<file path="config.mk">
export PLATFORM = asap7
export DESIGN_NAME = f8_romc_mem
export DESIGN_NICKNAME = d
export VERILOG_FILES = /design/src/rtl/f8_romc_mem.sv
export SDC_FILE = /design/constraint.sdc
export NUM_CORES = 1
export LEC_CHECK = 0
export ABC_CLOCK_PERIOD_IN_PS = 390
export BUFFER_PORTS_ARGS = -buffer_cell BUFx2_ASAP7_75t_R
export CAP_MARGIN = 20
export CORE_UTILIZATION = 60
export CORNER = BC
export CTS_CLUSTER_DIAMETER = 8
export DETAILED_ROUTE_END_ITERATION = 12
export HOLD_SLACK_MARGIN = 3.0
export PLACE_DENSITY = 0.91
export SYNTH_ARGS = -nofsm -noshare
export SYNTH_HDL_FRONTEND = slang
export SYNTH_SLANG_ARGS = --single-unit
export TNS_END_PERCENT = 1
</file>
<file path="constraint.sdc">
# times in ps, capacitances in fF
create_clock -name clk -period 390 [get_ports clk]
set_input_delay 19.5 -clock clk [delete_from_list [all_inputs] [get_ports clk]]
set_output_delay 19.5 -clock clk [all_outputs]
set_load 5 [all_outputs]
</file>
<file path="src/rtl/f8_romc_mem.sv">
// F8 program-storage responder: decodes the ROMC code of each machine cycle, keeps PC0/PC1/DC0/DC1
// and turns memory references into a request/ready handshake toward the SRAM controller.
module f8_romc_mem #(
   parameter logic [15:0] RESET_PC = 16'h0000
) (
   input  logic        clk,
   input  logic        rst,
   input  logic [4:0]  romc,
   input  logic        write,
   input  logic [7:0]  db_in,
   output logic [7:0]  db_out,
   output logic        db_t,
   output logic [15:0] mem_addr,
   output logic        mem_rd,
   output logic        mem_wr,
   output logic [7:0]  mem_wdata,
   input  logic [7:0]  mem_rdata,
   input  logic        mem_ready,
   output logic        late
);

   typedef enum logic [2:0] {S_IDLE, S_READ, S_DRIVE, S_WAIT, S_WPEND} state_t;

   state_t      state, state_nxt;
   logic        write_q, cs, commit, cs_pend, start, update;
   logic [4:0]  code, start_code;
   logic [15:0] pc0, pc1, dc0, dc1, start_addr;
   logic [7:0]  start_drive;

   function automatic logic is_mem_rd(input logic [4:0] c);
      case (c)
         5'h00, 5'h01, 5'h02, 5'h03, 5'h0C, 5'h0E, 5'h11: return 1'b1;
         default: return 1'b0;
      endcase
   endfunction

   function automatic logic is_reg_rd(input logic [4:0] c);
      case (c)
         5'h06, 5'h07, 5'h09, 5'h0B, 5'h1E, 5'h1F: return 1'b1;
         default: return 1'b0;
      endcase
   endfunction

   function automatic state_t enter(input logic [4:0] c);
      if (is_mem_rd(c))      return S_READ;
      else if (is_reg_rd(c)) return S_DRIVE;
      else                   return S_WAIT;
   endfunction

   function automatic logic signed [15:0] sext(input logic signed [7:0] b);
      return 16'(b);
   endfunction

   always_ff @(posedge clk) write_q <= write;

   assign cs     = write_q & ~write;
   assign commit = ~write_q & write;

   always_ff @(posedge clk) begin
      if (rst) state <= S_IDLE;
      else     state <= state_nxt;
   end

   always_comb begin
      state_nxt = state;
      case (state)
         S_IDLE:  if (cs) state_nxt = enter(romc);
         S_READ:  if (commit) state_nxt = S_IDLE;
                  else if (mem_ready) state_nxt = S_DRIVE;
         S_DRIVE: if (commit) state_nxt = S_IDLE;
         S_WAIT:  if (commit) state_nxt = (code == 5'h05) ? S_WPEND : S_IDLE;
         S_WPEND: if (mem_ready) state_nxt = (cs_pend || cs) ? enter(start_code) : S_IDLE;
         default: state_nxt = S_IDLE;
      endcase
   end

   // A cycle start that arrived during a pending write is replayed with the latched code.
   always_comb begin
      start_code  = (state == S_WPEND && cs_pend) ? code : romc;
      start       = (state == S_IDLE && cs) || (state == S_WPEND && mem_ready && (cs_pend || cs));
      update      = commit && (state == S_READ || state == S_DRIVE || state == S_WAIT);
      start_addr  = (start_code == 5'h02) ? dc0 : pc0;
      start_drive = 8'h00;
      case (start_code)
         5'h06:   start_drive = dc0[15:8];
         5'h09:   start_drive = dc0[7:0];
         5'h07:   start_drive = pc1[15:8];
         5'h0B:   start_drive = pc1[7:0];
         5'h1E:   start_drive = pc0[7:0];
         5'h1F:   start_drive = pc0[15:8];
         default: start_drive = 8'h00;
      endcase
   end

   always_ff @(posedge clk) begin
      if (rst) begin
         pc0 <= RESET_PC; pc1 <= RESET_PC; dc0 <= RESET_PC; dc1 <= RESET_PC;
         db_out <= 8'h00; db_t <= 1'b1;
         mem_rd <= 1'b0; mem_wr <= 1'b0; mem_addr <= 16'h0000; mem_wdata <= 8'h00;
         late <= 1'b0; code <= 5'h00; cs_pend <= 1'b0;
      end else begin
         if (start) begin
            code    <= start_code;
            cs_pend <= 1'b0;
            db_t    <= 1'b1;
            if (is_mem_rd(start_code)) begin
               mem_rd   <= 1'b1;
               mem_addr <= start_addr;
            end else if (is_reg_rd(start_code)) begin
               db_out <= start_drive;
               db_t   <= 1'b0;
            end
         end else if (state == S_WPEND && cs) begin
            code    <= romc;
            cs_pend <= 1'b1;
         end
         if (state == S_READ) begin
            if (mem_ready) begin
               db_out <= mem_rdata;
               db_t   <= 1'b0;
               mem_rd <= 1'b0;
            end else if (commit) begin
               late   <= 1'b1;
               mem_rd <= 1'b0;
            end
         end
         if (state == S_WPEND && mem_ready) mem_wr <= 1'b0;
         // Commit: the bus is released and the code's register update applied with db_in.
         if (update) begin
            db_t <= 1'b1;
            case (code)
               5'h00, 5'h03: pc0 <= pc0 + 16'h0001;
               5'h01:        pc0 <= pc0 + $unsigned(sext(db_in));
               5'h02:        dc0 <= dc0 + 16'h0001;
               5'h04:        pc0 <= pc1;
               5'h05: begin
                  dc0       <= dc0 + 16'h0001;
                  mem_wr    <= 1'b1;
                  mem_addr  <= dc0;
                  mem_wdata <= db_in;
               end
               5'h08: begin
                  pc1 <= pc0;
                  pc0 <= {db_in, db_in};
               end
               5'h0A:        dc0 <= dc0 + $unsigned(sext(db_in));
               5'h0C, 5'h17: pc0[7:0] <= db_in;
               5'h0D:        pc1 <= pc0 + 16'h0001;
               5'h0E, 5'h19: dc0[7:0] <= db_in;
               5'h11, 5'h16: dc0[15:8] <= db_in;
               5'h0F, 5'h12: begin
                  pc1      <= pc0;
                  pc0[7:0] <= db_in;
               end
               5'h13, 5'h14: pc0[15:8] <= db_in;
               5'h15:        pc1[15:8] <= db_in;
               5'h18:        pc1[7:0] <= db_in;
               5'h1D: begin
                  dc0 <= dc1;
                  dc1 <= dc0;
               end
               default: ;
            endcase
         end
      end
   end

endmodule

</file>
### After elaboration in Yosys (flattened, before gate mapping)

Cells that the tools add are included.

| storage, ports and cells | value |
|---|---|
| output and inout bits | 36 |
| input bits | 25 |
| word-level logic and storage cells | 190 |
| bits in registers | 110 |

| cells by class | value |
|---|---|
| bitwise operators | 5 |
| reductions and logical operators | 44 |
| add/subtract/negate cells | 4 |
| mux-type cells | 65 |
| equal/unequal tests | 54 |

Operators by type and width:

| kind | count |
|---|---|
| $pmux W8 S4 | 4 |
| $eq A5 B5 Y1 const B | 16 |
| $mux W16 | 5 |
| $eq A5 B4 Y1 const B | 14 |
| $pmux W8 S3 | 2 |
| $pmux W8 S6 | 1 |
| $mux W8 | 5 |
| $mux W1 | 34 |
| $add A16 B1 Y16 const B | 2 |
| $add A16 B16 Y16 | 2 |
| $eq A5 B2 Y1 const B | 6 |
| $eq A5 B3 Y1 const B | 6 |
| $mux W3 | 8 |
| $reduce_and A2 Y1 | 8 |
| $reduce_bool A4 Y1 | 4 |
| $eq A5 B1 Y1 const B | 3 |
| $logic_not A5 Y1 | 3 |
| $mux W5 | 3 |
| $pmux W3 S5 | 1 |
| $reduce_or A7 Y1 | 2 |
| $reduce_or A2 Y1 | 6 |
| $reduce_or A6 Y1 | 2 |
| $ne A2 B2 Y1 const B | 4 |
| $eq A3 B2 Y1 const B | 2 |
| 15 further kinds | 29 |

### Depth between registers and ports, before layout

Gate-level depths: netlist of the first run.

| depth | value |
|---|---|
| word-level depth | 16 |
| mapped depth | 14 |
| depth with buffers taken out | 13 |

### Least setup slack after synthesis of the first run

OpenSTA, ideal clock, no wires.

| path | value |
|---|---|
| path type | register to register |
| start | register pc0[1] |
| end | register pc0[15] |
| slack | 74.5 ps |
| data required time | 379.9 ps |
| buffers on the path | 1 |
| cell stages (with the launch flop) | 11 |
| clock period less this slack | 315.5 ps |
| library setup time | 10.1 ps |
| arrival time | 305.4 ps |
| cells stage by stage | DFFHQNx1 > BUFx4f > OR4x2 > OR3x2 > OR3x2 > OR2x6 > OR4x1 > XNOR2x1 > AO222x2 > AO21x1 > OA211x2 |

| on the way | value |
|---|---|
| longest elaborated chain between the ends | 2 |
| elaborated cells on any way between the ends | 3 |

RTL lines:

| element | RTL line | RTL |
|---|---|---|
| from (decl) | 27 | `logic [15:0] pc0, pc1, dc0, dc1, start_addr;` |
| from (signal assigned) | 132 | `5'h00, 5'h03: pc0 <= pc0 + 16'h0001;` |
| from (signal assigned) | 133 | `5'h01: pc0 <= pc0 + $unsigned(sext(db_in));` |
| from (signal assigned) | 135 | `5'h04: pc0 <= pc1;` |
| $add A16 B1 Y16 or $add A16 B16 Y16 (tied branches) | 132, 133 |  |
| $pmux W8 S4 (*) | 131 | `case (code)` |

Mark *: on every way between the ends. The rest lies on a longest branch, timed or not.
A chain may end at the register's enable or synchronous reset.

### Worst setup path after layout of the first run

| path | value |
|---|---|
| start | register state[2] |
| end | register db_out[7] |

| on the way | value |
|---|---|
| longest elaborated chain between the ends | 14 |
| elaborated cells on any way between the ends | 37 |

RTL lines:

| element | RTL line | RTL |
|---|---|---|
| from (decl) | 24 | `state_t state, state_nxt;` |
| from (signal assigned) | 61 | `else state <= state_nxt;` |
| $eq A3 B3 Y1 | 79, 80 |  |
| $logic_and A1 B1 Y1 | 79 | `start_code = (state == S_WPEND && cs_pend) ? code : romc;` |
| $mux W5 | 79 |  |
| $eq A5 B5 Y1, or another cell as far along | 38, 84 |  |
| $reduce_or A6 Y1 | 38 | `case (c)` |
| $mux W1 | 38 |  |
| $mux W1 | 106 | `if (is_mem_rd(start_code)) begin` |
| $mux W1 | 102 | `if (start) begin` |
| $mux W1 | 96 | `if (rst) begin` |
| $mux W8 | 109 | `end else if (is_reg_rd(start_code)) begin` |
| $mux W8 | 106 |  |
| $mux W8 | 102 |  |
| $mux W8 | 118 | `if (mem_ready) begin` |
| $mux W8 (*) | 117 | `if (state == S_READ) begin` |
| to (signal assigned) | 110 | `db_out <= start_drive;` |
| to (signal assigned) | 119 | `db_out <= mem_rdata;` |
| to (decl) | 11 | `output logic [7:0] db_out,` |

Mark *: on every way between the ends. The rest lies on a longest branch, timed or not. The select of a mux whose other input is x is not followed.

==> results of run 1 <==
cell usage after synthesis, types with 9 or more instances:
master	n	area (um2)
AOI21x1	18	2.10
AND3x1	27	2.36
OAI22x1	23	3.35
XOR2x2	12	1.92
OA21x2	40	4.08
AND5x1	9	1.05
AND4x1	11	1.12
AO32x1	12	1.40
XNOR2x2	49	7.86
DFFHQNx1	110	32.1
NAND2x1	96	8.40
OR4x1	15	1.53
AO22x1	11	1.44
AO221x1	30	4.37
AOI211x1	11	1.92
OAI21x1	25	2.92
AO21x1	99	8.66
OA211x2	89	10.4
AO222x2	14	2.45
OR2x2	25	2.19
INVx1	123	5.38
NOR2x1	44	3.85
OR3x1	56	4.90
BUFx2	92	6.71
AND2x2	25	2.19
critical path, delay by kind of cell, from the launching register on:
kind,cells,cell delay [ps]
simple gates,4,120
compound gates,5,116
flops,1,59
buf+inv,2,34
kinds of logic (layout without fill, tap and decap cells):
kind of cell | Yosys count | after routing
AO/OA/AOI/OAI | 388 | 388
AND/OR/NAND/NOR | 323 | 323
buffers and inverters | 231 | 252
flip-flops | 110 | 110
XOR/XNOR | 62 | 62
adder cells (fa/ha/maj) | 10 | 10
layout make-up:
class	count	area (um2)
Clock buffer	12	1.34
Clock inverter	3	0.219
Fill cell	1104	78.1
Inverter	125	5.51
Multi-Input combinational cell	783	86.8
Sequential cell	110	32.1
Tap cell	108	3.15
Timing Repair Buffer	112	8.57
state kept, by name, indices dropped and copies added (netlist names), 5 cells and up:
| signal | cells |
|---|---|
| dc0 | 16 |
| dc1 | 16 |
| mem_addr | 16 |
| pc0 | 16 |
| pc1 | 16 |
| db_out | 8 |
| mem_wdata | 8 |
| code | 5 |
stage by stage:
stage               hold slack (ps)  utilization
floorplan                      10.3            -
global placement               26.2        0.621
detailed placement             26.3        0.621
CTS                            5.43        0.638
global route                   7.12        0.638
finish                         8.18        0.638
power by group through the flow:
stage / combinational [mW] / sequential, mW / clock [mW]
final: 0.258 / 0.454 / 0.231
after global routing: 0.266 / 0.455 / 0.241
after CTS: 0.254 / 0.454 / 0.230
after detailed placement: 0.248 / 0.471 / 0
after global placement: 0.246 / 0.471 / 0
after floorplan: 0.231 / 0.462 / 0
metal layers:
metal | routed length (um) | share of wire
M2 | 1040 | 0.33
M3 | 1500 | 0.47
M4 | 537 | 0.17
M5 | 91 | 0.029
M6 | 6 | 0.0019
M7 | 7 | 0.0022
worst max-delay path by stage:
| stage | to | startpoint |
|---|---|---|
| 2_1_floorplan | pc0[15] | pc0[1] |
| 3_3_place_gp | pc0[15] | pc0[1] |
| 3_5_place_dp | pc0[15] | pc0[1] |
| 4_1_cts | db_out[7] | state[2] |
| 5_1_grt | db_out[7] | state[2] |
| 6_report | db_out[7] | state[2] |
cells in the final DEF (no fill, tap or decap), drive strengths merged, types with 5 or more instances in the layout:
master | synthesis | routed
INV | 125 | 128
OR5 | 6 | 6
OAI22 | 23 | 23
AO22 | 11 | 11
AO222 | 14 | 14
XOR2 | 12 | 12
OR3 | 60 | 60
BUF | 106 | 124
AO221 | 31 | 31
OA22 | 5 | 5
OR4 | 16 | 16
OA211 | 89 | 89
AND3 | 27 | 27
AOI21 | 18 | 18
OR2 | 26 | 26
DFFHQN | 110 | 110
OAI21 | 25 | 25
XNOR2 | 50 | 50
AOI211 | 11 | 11
OA21 | 40 | 40
AND5 | 9 | 9
AND4 | 11 | 11
NAND2 | 96 | 96
AO32 | 12 | 12
MAJ | 7 | 7
AND2 | 25 | 25
AO21 | 99 | 99
NOR2 | 44 | 44
==> summary.md, run 1 <==
| Metric | Value |
|---|---|
| Clock-pin slew on the worst setup and hold paths | `23 ps` |
| Final worst-path setup slack | `48.7 ps` |
| CTS root buf | `BUFx4` |
| Share of cells above drive strength 1 | `0.356` |
| Adder-cell area share of the yosys netlist | `0.0115` |
| Register area share after synthesis | `0.242` |
| Ys async rst share | `0` |
| H-tree depth | `3` |
| Seq pwr share | `0.482` |
| Num rows | `54` |
| FF-to-FF setup slack | `49 ps` |
| IO Count | `a little over 60` |
| Fmax | `2930 MHz` |
| Placed Cells | `1210` |
| Main combinational cell family by area after synthesis | `compound AO/OA/AOI/OAI gates` |
| Post-route minimum period | `341 ps` |
| Hold Crit Depth | `5` |
| Net Switching | `roughly 0.30 mW` |
| RR Startpoint | `state[2]` |
| CTS tree | `built` |
| R2R Path End | `db_out[7]` |
| Switching share of power | `0.317` |
| Relative max-transition margin | `0.637` |
| Register-to-Register Path Depth | `11` |
| Crit-path slowest cell | `DFFHQNx1` |
| Status | `completed` |
| Clk Latency, worst-skew pair | `51 ps` |
| Final hold vios | `0` |
| WS Path Type | `flip-flop to flip-flop` |
| VDD IR max | `0.00226 V` |
| 1st-iter DRT viols | `440` |
| Clock buffer depth | `2` |
| M4 layer usage reported by global route | `0.0378` |
| Synth Instances | `1124` |
| Antenna-violating nets left | `0` |
| Fin crit share | `0.875` |
| Core region area | `216 um2` |
| Max Cap Viol | `0` |
| Area grow syn2layout | `3.81%` |
| TritonCTS Buffers | `9` |
| Crit path DAT | `387 ps` |
| RSZ-0062 raised after global routing | `no` |
| Worst-Margin Slew | `approximately 120 ps` |
| Internal | `0.644 mW` |
| Final GP Congestion | `around 0.63` |
| Port Buffers | `60` |
| Synth Area per Inst | `approximately 0.12 um2` |
| Worst Path Max Fanout | `10` |
| Setup Skew | `~3.7 ps` |
| LEAKAGE | `95.2 nW` |
| Hold EP | `code[2]` |
| Power Total | `about 0.94 mW` |
| Die H | `about 17 um` |
| Post-cts sizing count | `0` |
| Synth warn | `1` |
| Startpoint class of the critical path | `flip-flop` |
| Simple-Gate Fraction of Synth Area | `0.222` |
| Non-filler cells, final | `1253` |
| M3 global-route usage | `0.263` |
| Critical Path End Type | `flip-flop` |
| Netlist cell types | `47` |
| Clk network pwr share | `0.245` |
| CP peak stage delay | `approximately 59 ps` |
| Grt M2 use | `0.315` |
| Grt peak-use layer | `M2` |
| Area after DPL | `134 um2` |
| Drt pass-1 iters | `4` |
| Post-DP HPWL | `2260 um` |
| Synthesized area | `~130 um2` |
| Post-Syn Nets | `1152` |
| Seq cells post-synth | `110` |
| Setup TNS | `0 ps` |
| PwrDens | `~7000 mW/mm2` |
| # hold bufs at CTS | `28` |
| Num Clock Sinks | `110` |
| Final nets | `1169` |
| Pin count of the biggest net entering global routing | `39` |
| Min-Delay Startpoint | `romc[2]` |
| Die W | `16.9 um` |
| Dominant synthesized flop cell | `DFFHQNx1` |
| Final Cell Area | `roughly 140 um2` |
| DR WL/cell | `2.54 um` |
| Number of global-route vias before repair | `around 9600` |
| Combinational Power Share | `0.274` |
| Antenna Cells | `0` |
| Compound-Gate Fraction of Synth Area | `0.345` |
| Worst slack, placed | `around 60 ps` |
| Xor and xnor fraction of the mapped netlist area | `0.0751` |
| Overall routing resource usage | `0.133` |
| CP required | `435 ps` |
| Final wirelength | `roughly 3200 um` |
| DIE AREA | `between 200 and 300 um2` |
| Grt total ovfl | `0` |
| Hold/Removal Path Class | `input port to flip-flop` |
| Vias per cell | `8.84` |
| First-pass GRT wire length | `just under 5000 um` |
| # setup viols final | `0` |
| Max-slew violations | `0` |
| Vias | `11100` |
| DRC violations left | `0` |
| Cell Chain, Critical Path | `NOR2x1 > NAND2x1 > OA21x2 > AO21x1 > OR3x1 > OA222x2 > NAND2x1 > AOI22x1 > BUFx2 > AOI21x1 > BUFx2` |
| Post-CTS Setup Inserts | `0` |
| Initial Util | `0.615` |
Power figures use the tool's default switching activity.
==> inputs of run 2 (changes only) <==
BUFFER_PORTS_ARGS = -buffer_cell BUFx4_ASAP7_75t_R   (was -buffer_cell BUFx2_ASAP7_75t_R)
==> summary.md, run 2 (same netlist as run 1, synthesis figures left out) <==
| Metric | Value |
|---|---|
| Status | `completed` |
| Overall routing resource usage | `0.134 (+0.000460)` |
| Worst slack, placed | `60.9 ps (+0.960 ps)` |
| CP required | `442 ps (+6 ps)` |
| Min-Delay Startpoint | `rst` |
| Most frequent cells in the layout | `INVx1 (122), DFFHQNx1 (110), AO21x1 (99)` |
| Vias per cell | `8.72 (-1.5%)` |
| Startpoint class of the critical path | `flip-flop` |
| Clk Latency, worst-skew pair | `53 ps (about the same)` |
| CTS tree | `built` |
| Worst-Margin Slew | `132 ps (+15.7 ps)` |
| Crit path DAT | `388 ps (about the same)` |
| Multi-input gate area | `86.8 um2 (unchanged)` |
| Initial Util | `0.615 (unchanged)` |
| Pin count of the biggest net entering global routing | `76 (+95%)` |
| Antenna Cells | `0 (unchanged)` |
| First-pass GRT wire length | `4930 um (+0.20%)` |
| FILL cells | `1071 (-3.0%)` |
| LEAKAGE | `98.3 nW (+3.3%)` |
| Hold/Removal Path Class | `input port to flip-flop` |
| WS Path Type | `flip-flop to flip-flop` |
| Final GP Congestion | `0.620 (-1.9%)` |
| Setup TNS | `0 ps (unchanged)` |
| CTS root buf | `BUFx4` |
| Die W | `16.9 um (unchanged)` |
| Power Total | `0.984 mW (+4.4%)` |
| # hold bufs at CTS | `29 (+3.6%)` |
| DRC violations left | `0 (unchanged)` |
| Worst setup startpoint | `state[2]` |
| Antenna-violating nets left | `0 (unchanged)` |
| DIE AREA | `284 um2 (unchanged)` |
| TritonCTS Buffers | `9 (unchanged)` |
| Reg area | `32.1 um2 (unchanged)` |
| DR WL/cell | `2.54 um (-0.14%)` |
| Number of global-route vias before repair | `9538 (-0.25%)` |
| IO Count | `61 (unchanged)` |
| Clock-pin slew on the worst setup and hold paths | `24 ps (about the same)` |
| Max Cap Viol | `0 (unchanged)` |
| Post-CTS Setup Inserts | `0 (unchanged)` |
| 1st-iter DRT viols | `407 (-7.5%)` |
| Grt total ovfl | `0 (unchanged)` |
| Share of cells above drive strength 1 | `0.358 (+0.00168)` |
| Num Clock Sinks | `110 (unchanged)` |
| PwrDens | `7030 mW/mm2 (+2.5%)` |
| Post-route minimum period | `336 ps (-5.11 ps)` |
| RR Startpoint | `state[2]` |
| Area after DPL | `136 um2 (+1.5%)` |
| Num rows | `54 (unchanged)` |
| Fmax | `2970 MHz (+1.5%)` |
| Final hold vios | `0 (unchanged)` |
| Max-slew violations | `0 (unchanged)` |
| Drt pass-1 iters | `5 (+1)` |
| Final wirelength | `3190 um (about the same)` |
| Final nets | `1173 (+0.34%)` |
| Clock buffer depth | `2 (unchanged)` |
| Setup Skew | `4.93 ps (+1.26 ps)` |
| Area grow syn2layout | `5.66%` |
| Die H | `16.9 um (unchanged)` |
| VDD IR max | `0.00263 V (+16%)` |
| Final Cell Area | `140 um2 (+1.8%)` |
| Final worst-path setup slack | `53.8 ps (+5.11 ps)` |
| H-tree depth | `3 (unchanged)` |
| Fin crit share | `0.862 (-0.0131)` |
| Critical Path End Type | `flip-flop` |
| Core region area | `216 um2 (unchanged)` |
| # setup viols final | `0 (unchanged)` |
| Relative max-transition margin | `0.588 (-0.0492)` |
| RSZ-0062 raised after global routing | `no` |
| Port Buffers | `60 (unchanged)` |
| Worst Path Max Fanout | `32 (+22)` |
| Post-cts sizing count | `0 (unchanged)` |
| Most common cell after layout, fill and taps aside | `INVx1` |
| Post-DP HPWL | `2260 um (+0.38%)` |
| Vias | `10900 (-1.2%)` |
==> run 2: area by class of cell <==
| cell class | instances | area share |
|---|---|---|
| Inverter | 125 | 0.0393 |
| Sequential cell | 110 | 0.229 |
| Timing Repair Buffer | 116 | 0.0764 |
| Clock inverter | 1 | 0.000833 |
| Multi-Input combinational cell | 783 | 0.619 |
| Tap cell | 108 | 0.0225 |
| Clock buffer | 13 | 0.0127 |
==> run 2: power by group <==
part / internal (mW) / switching [mW] / total, mW / leakage, nW
Combinational: 0.126 / 0.139 / 0.265 / 78.6
Clock: 0.119 / 0.147 / 0.266 / 1.60
Sequential: 0.437 / 0.0163 / 0.454 / 18.1
==> run 2: metal layers <==
metal,routed length (um),vias to the layer above,GRT usage,part of all wire
M1,-,4049,-,-
M6,0,0,0,0
M2,1060,5745,0.320,0.33
M5,84,0,0.0268,0.026
M7,0,-,0,0
M3,1530,1062,0.264,0.48
M4,515,91,0.0393,0.16
==> run 2: worst paths after layout <==
kind         cells past startpoint           end  slack [ps]
min                              3        pc1[6]          10
min reg2reg                      1        pc1[4]          47
max                             10  mem_addr[12]          54
max reg2reg                     10  mem_addr[12]          54
==> run 2: through the flow <==
stage | hold WS (ps) | std cells | utilization
detailed placement | 29.2 | 1212 | 0.630
CTS | 3.02 | 1255 | 0.649
global route | 9.32 | 1256 | 0.649
finish | 10.4 | 1256 | 0.649
global placement | 29.2 | 1212 | 0.630
floorplan | 10.3 | 1124 | -
==> run 2: worst max-delay path, cell delays in order, from the launching register on <==
cell      delay [ps]
DFFHQNx1          60
NOR2x1            25
NAND2x1           36
OA21x2            32
OR2x2             21
INVx1              6
AO32x1            27
AO21x1            17
BUFx3             26
OA211x2           49
OA21x2            17
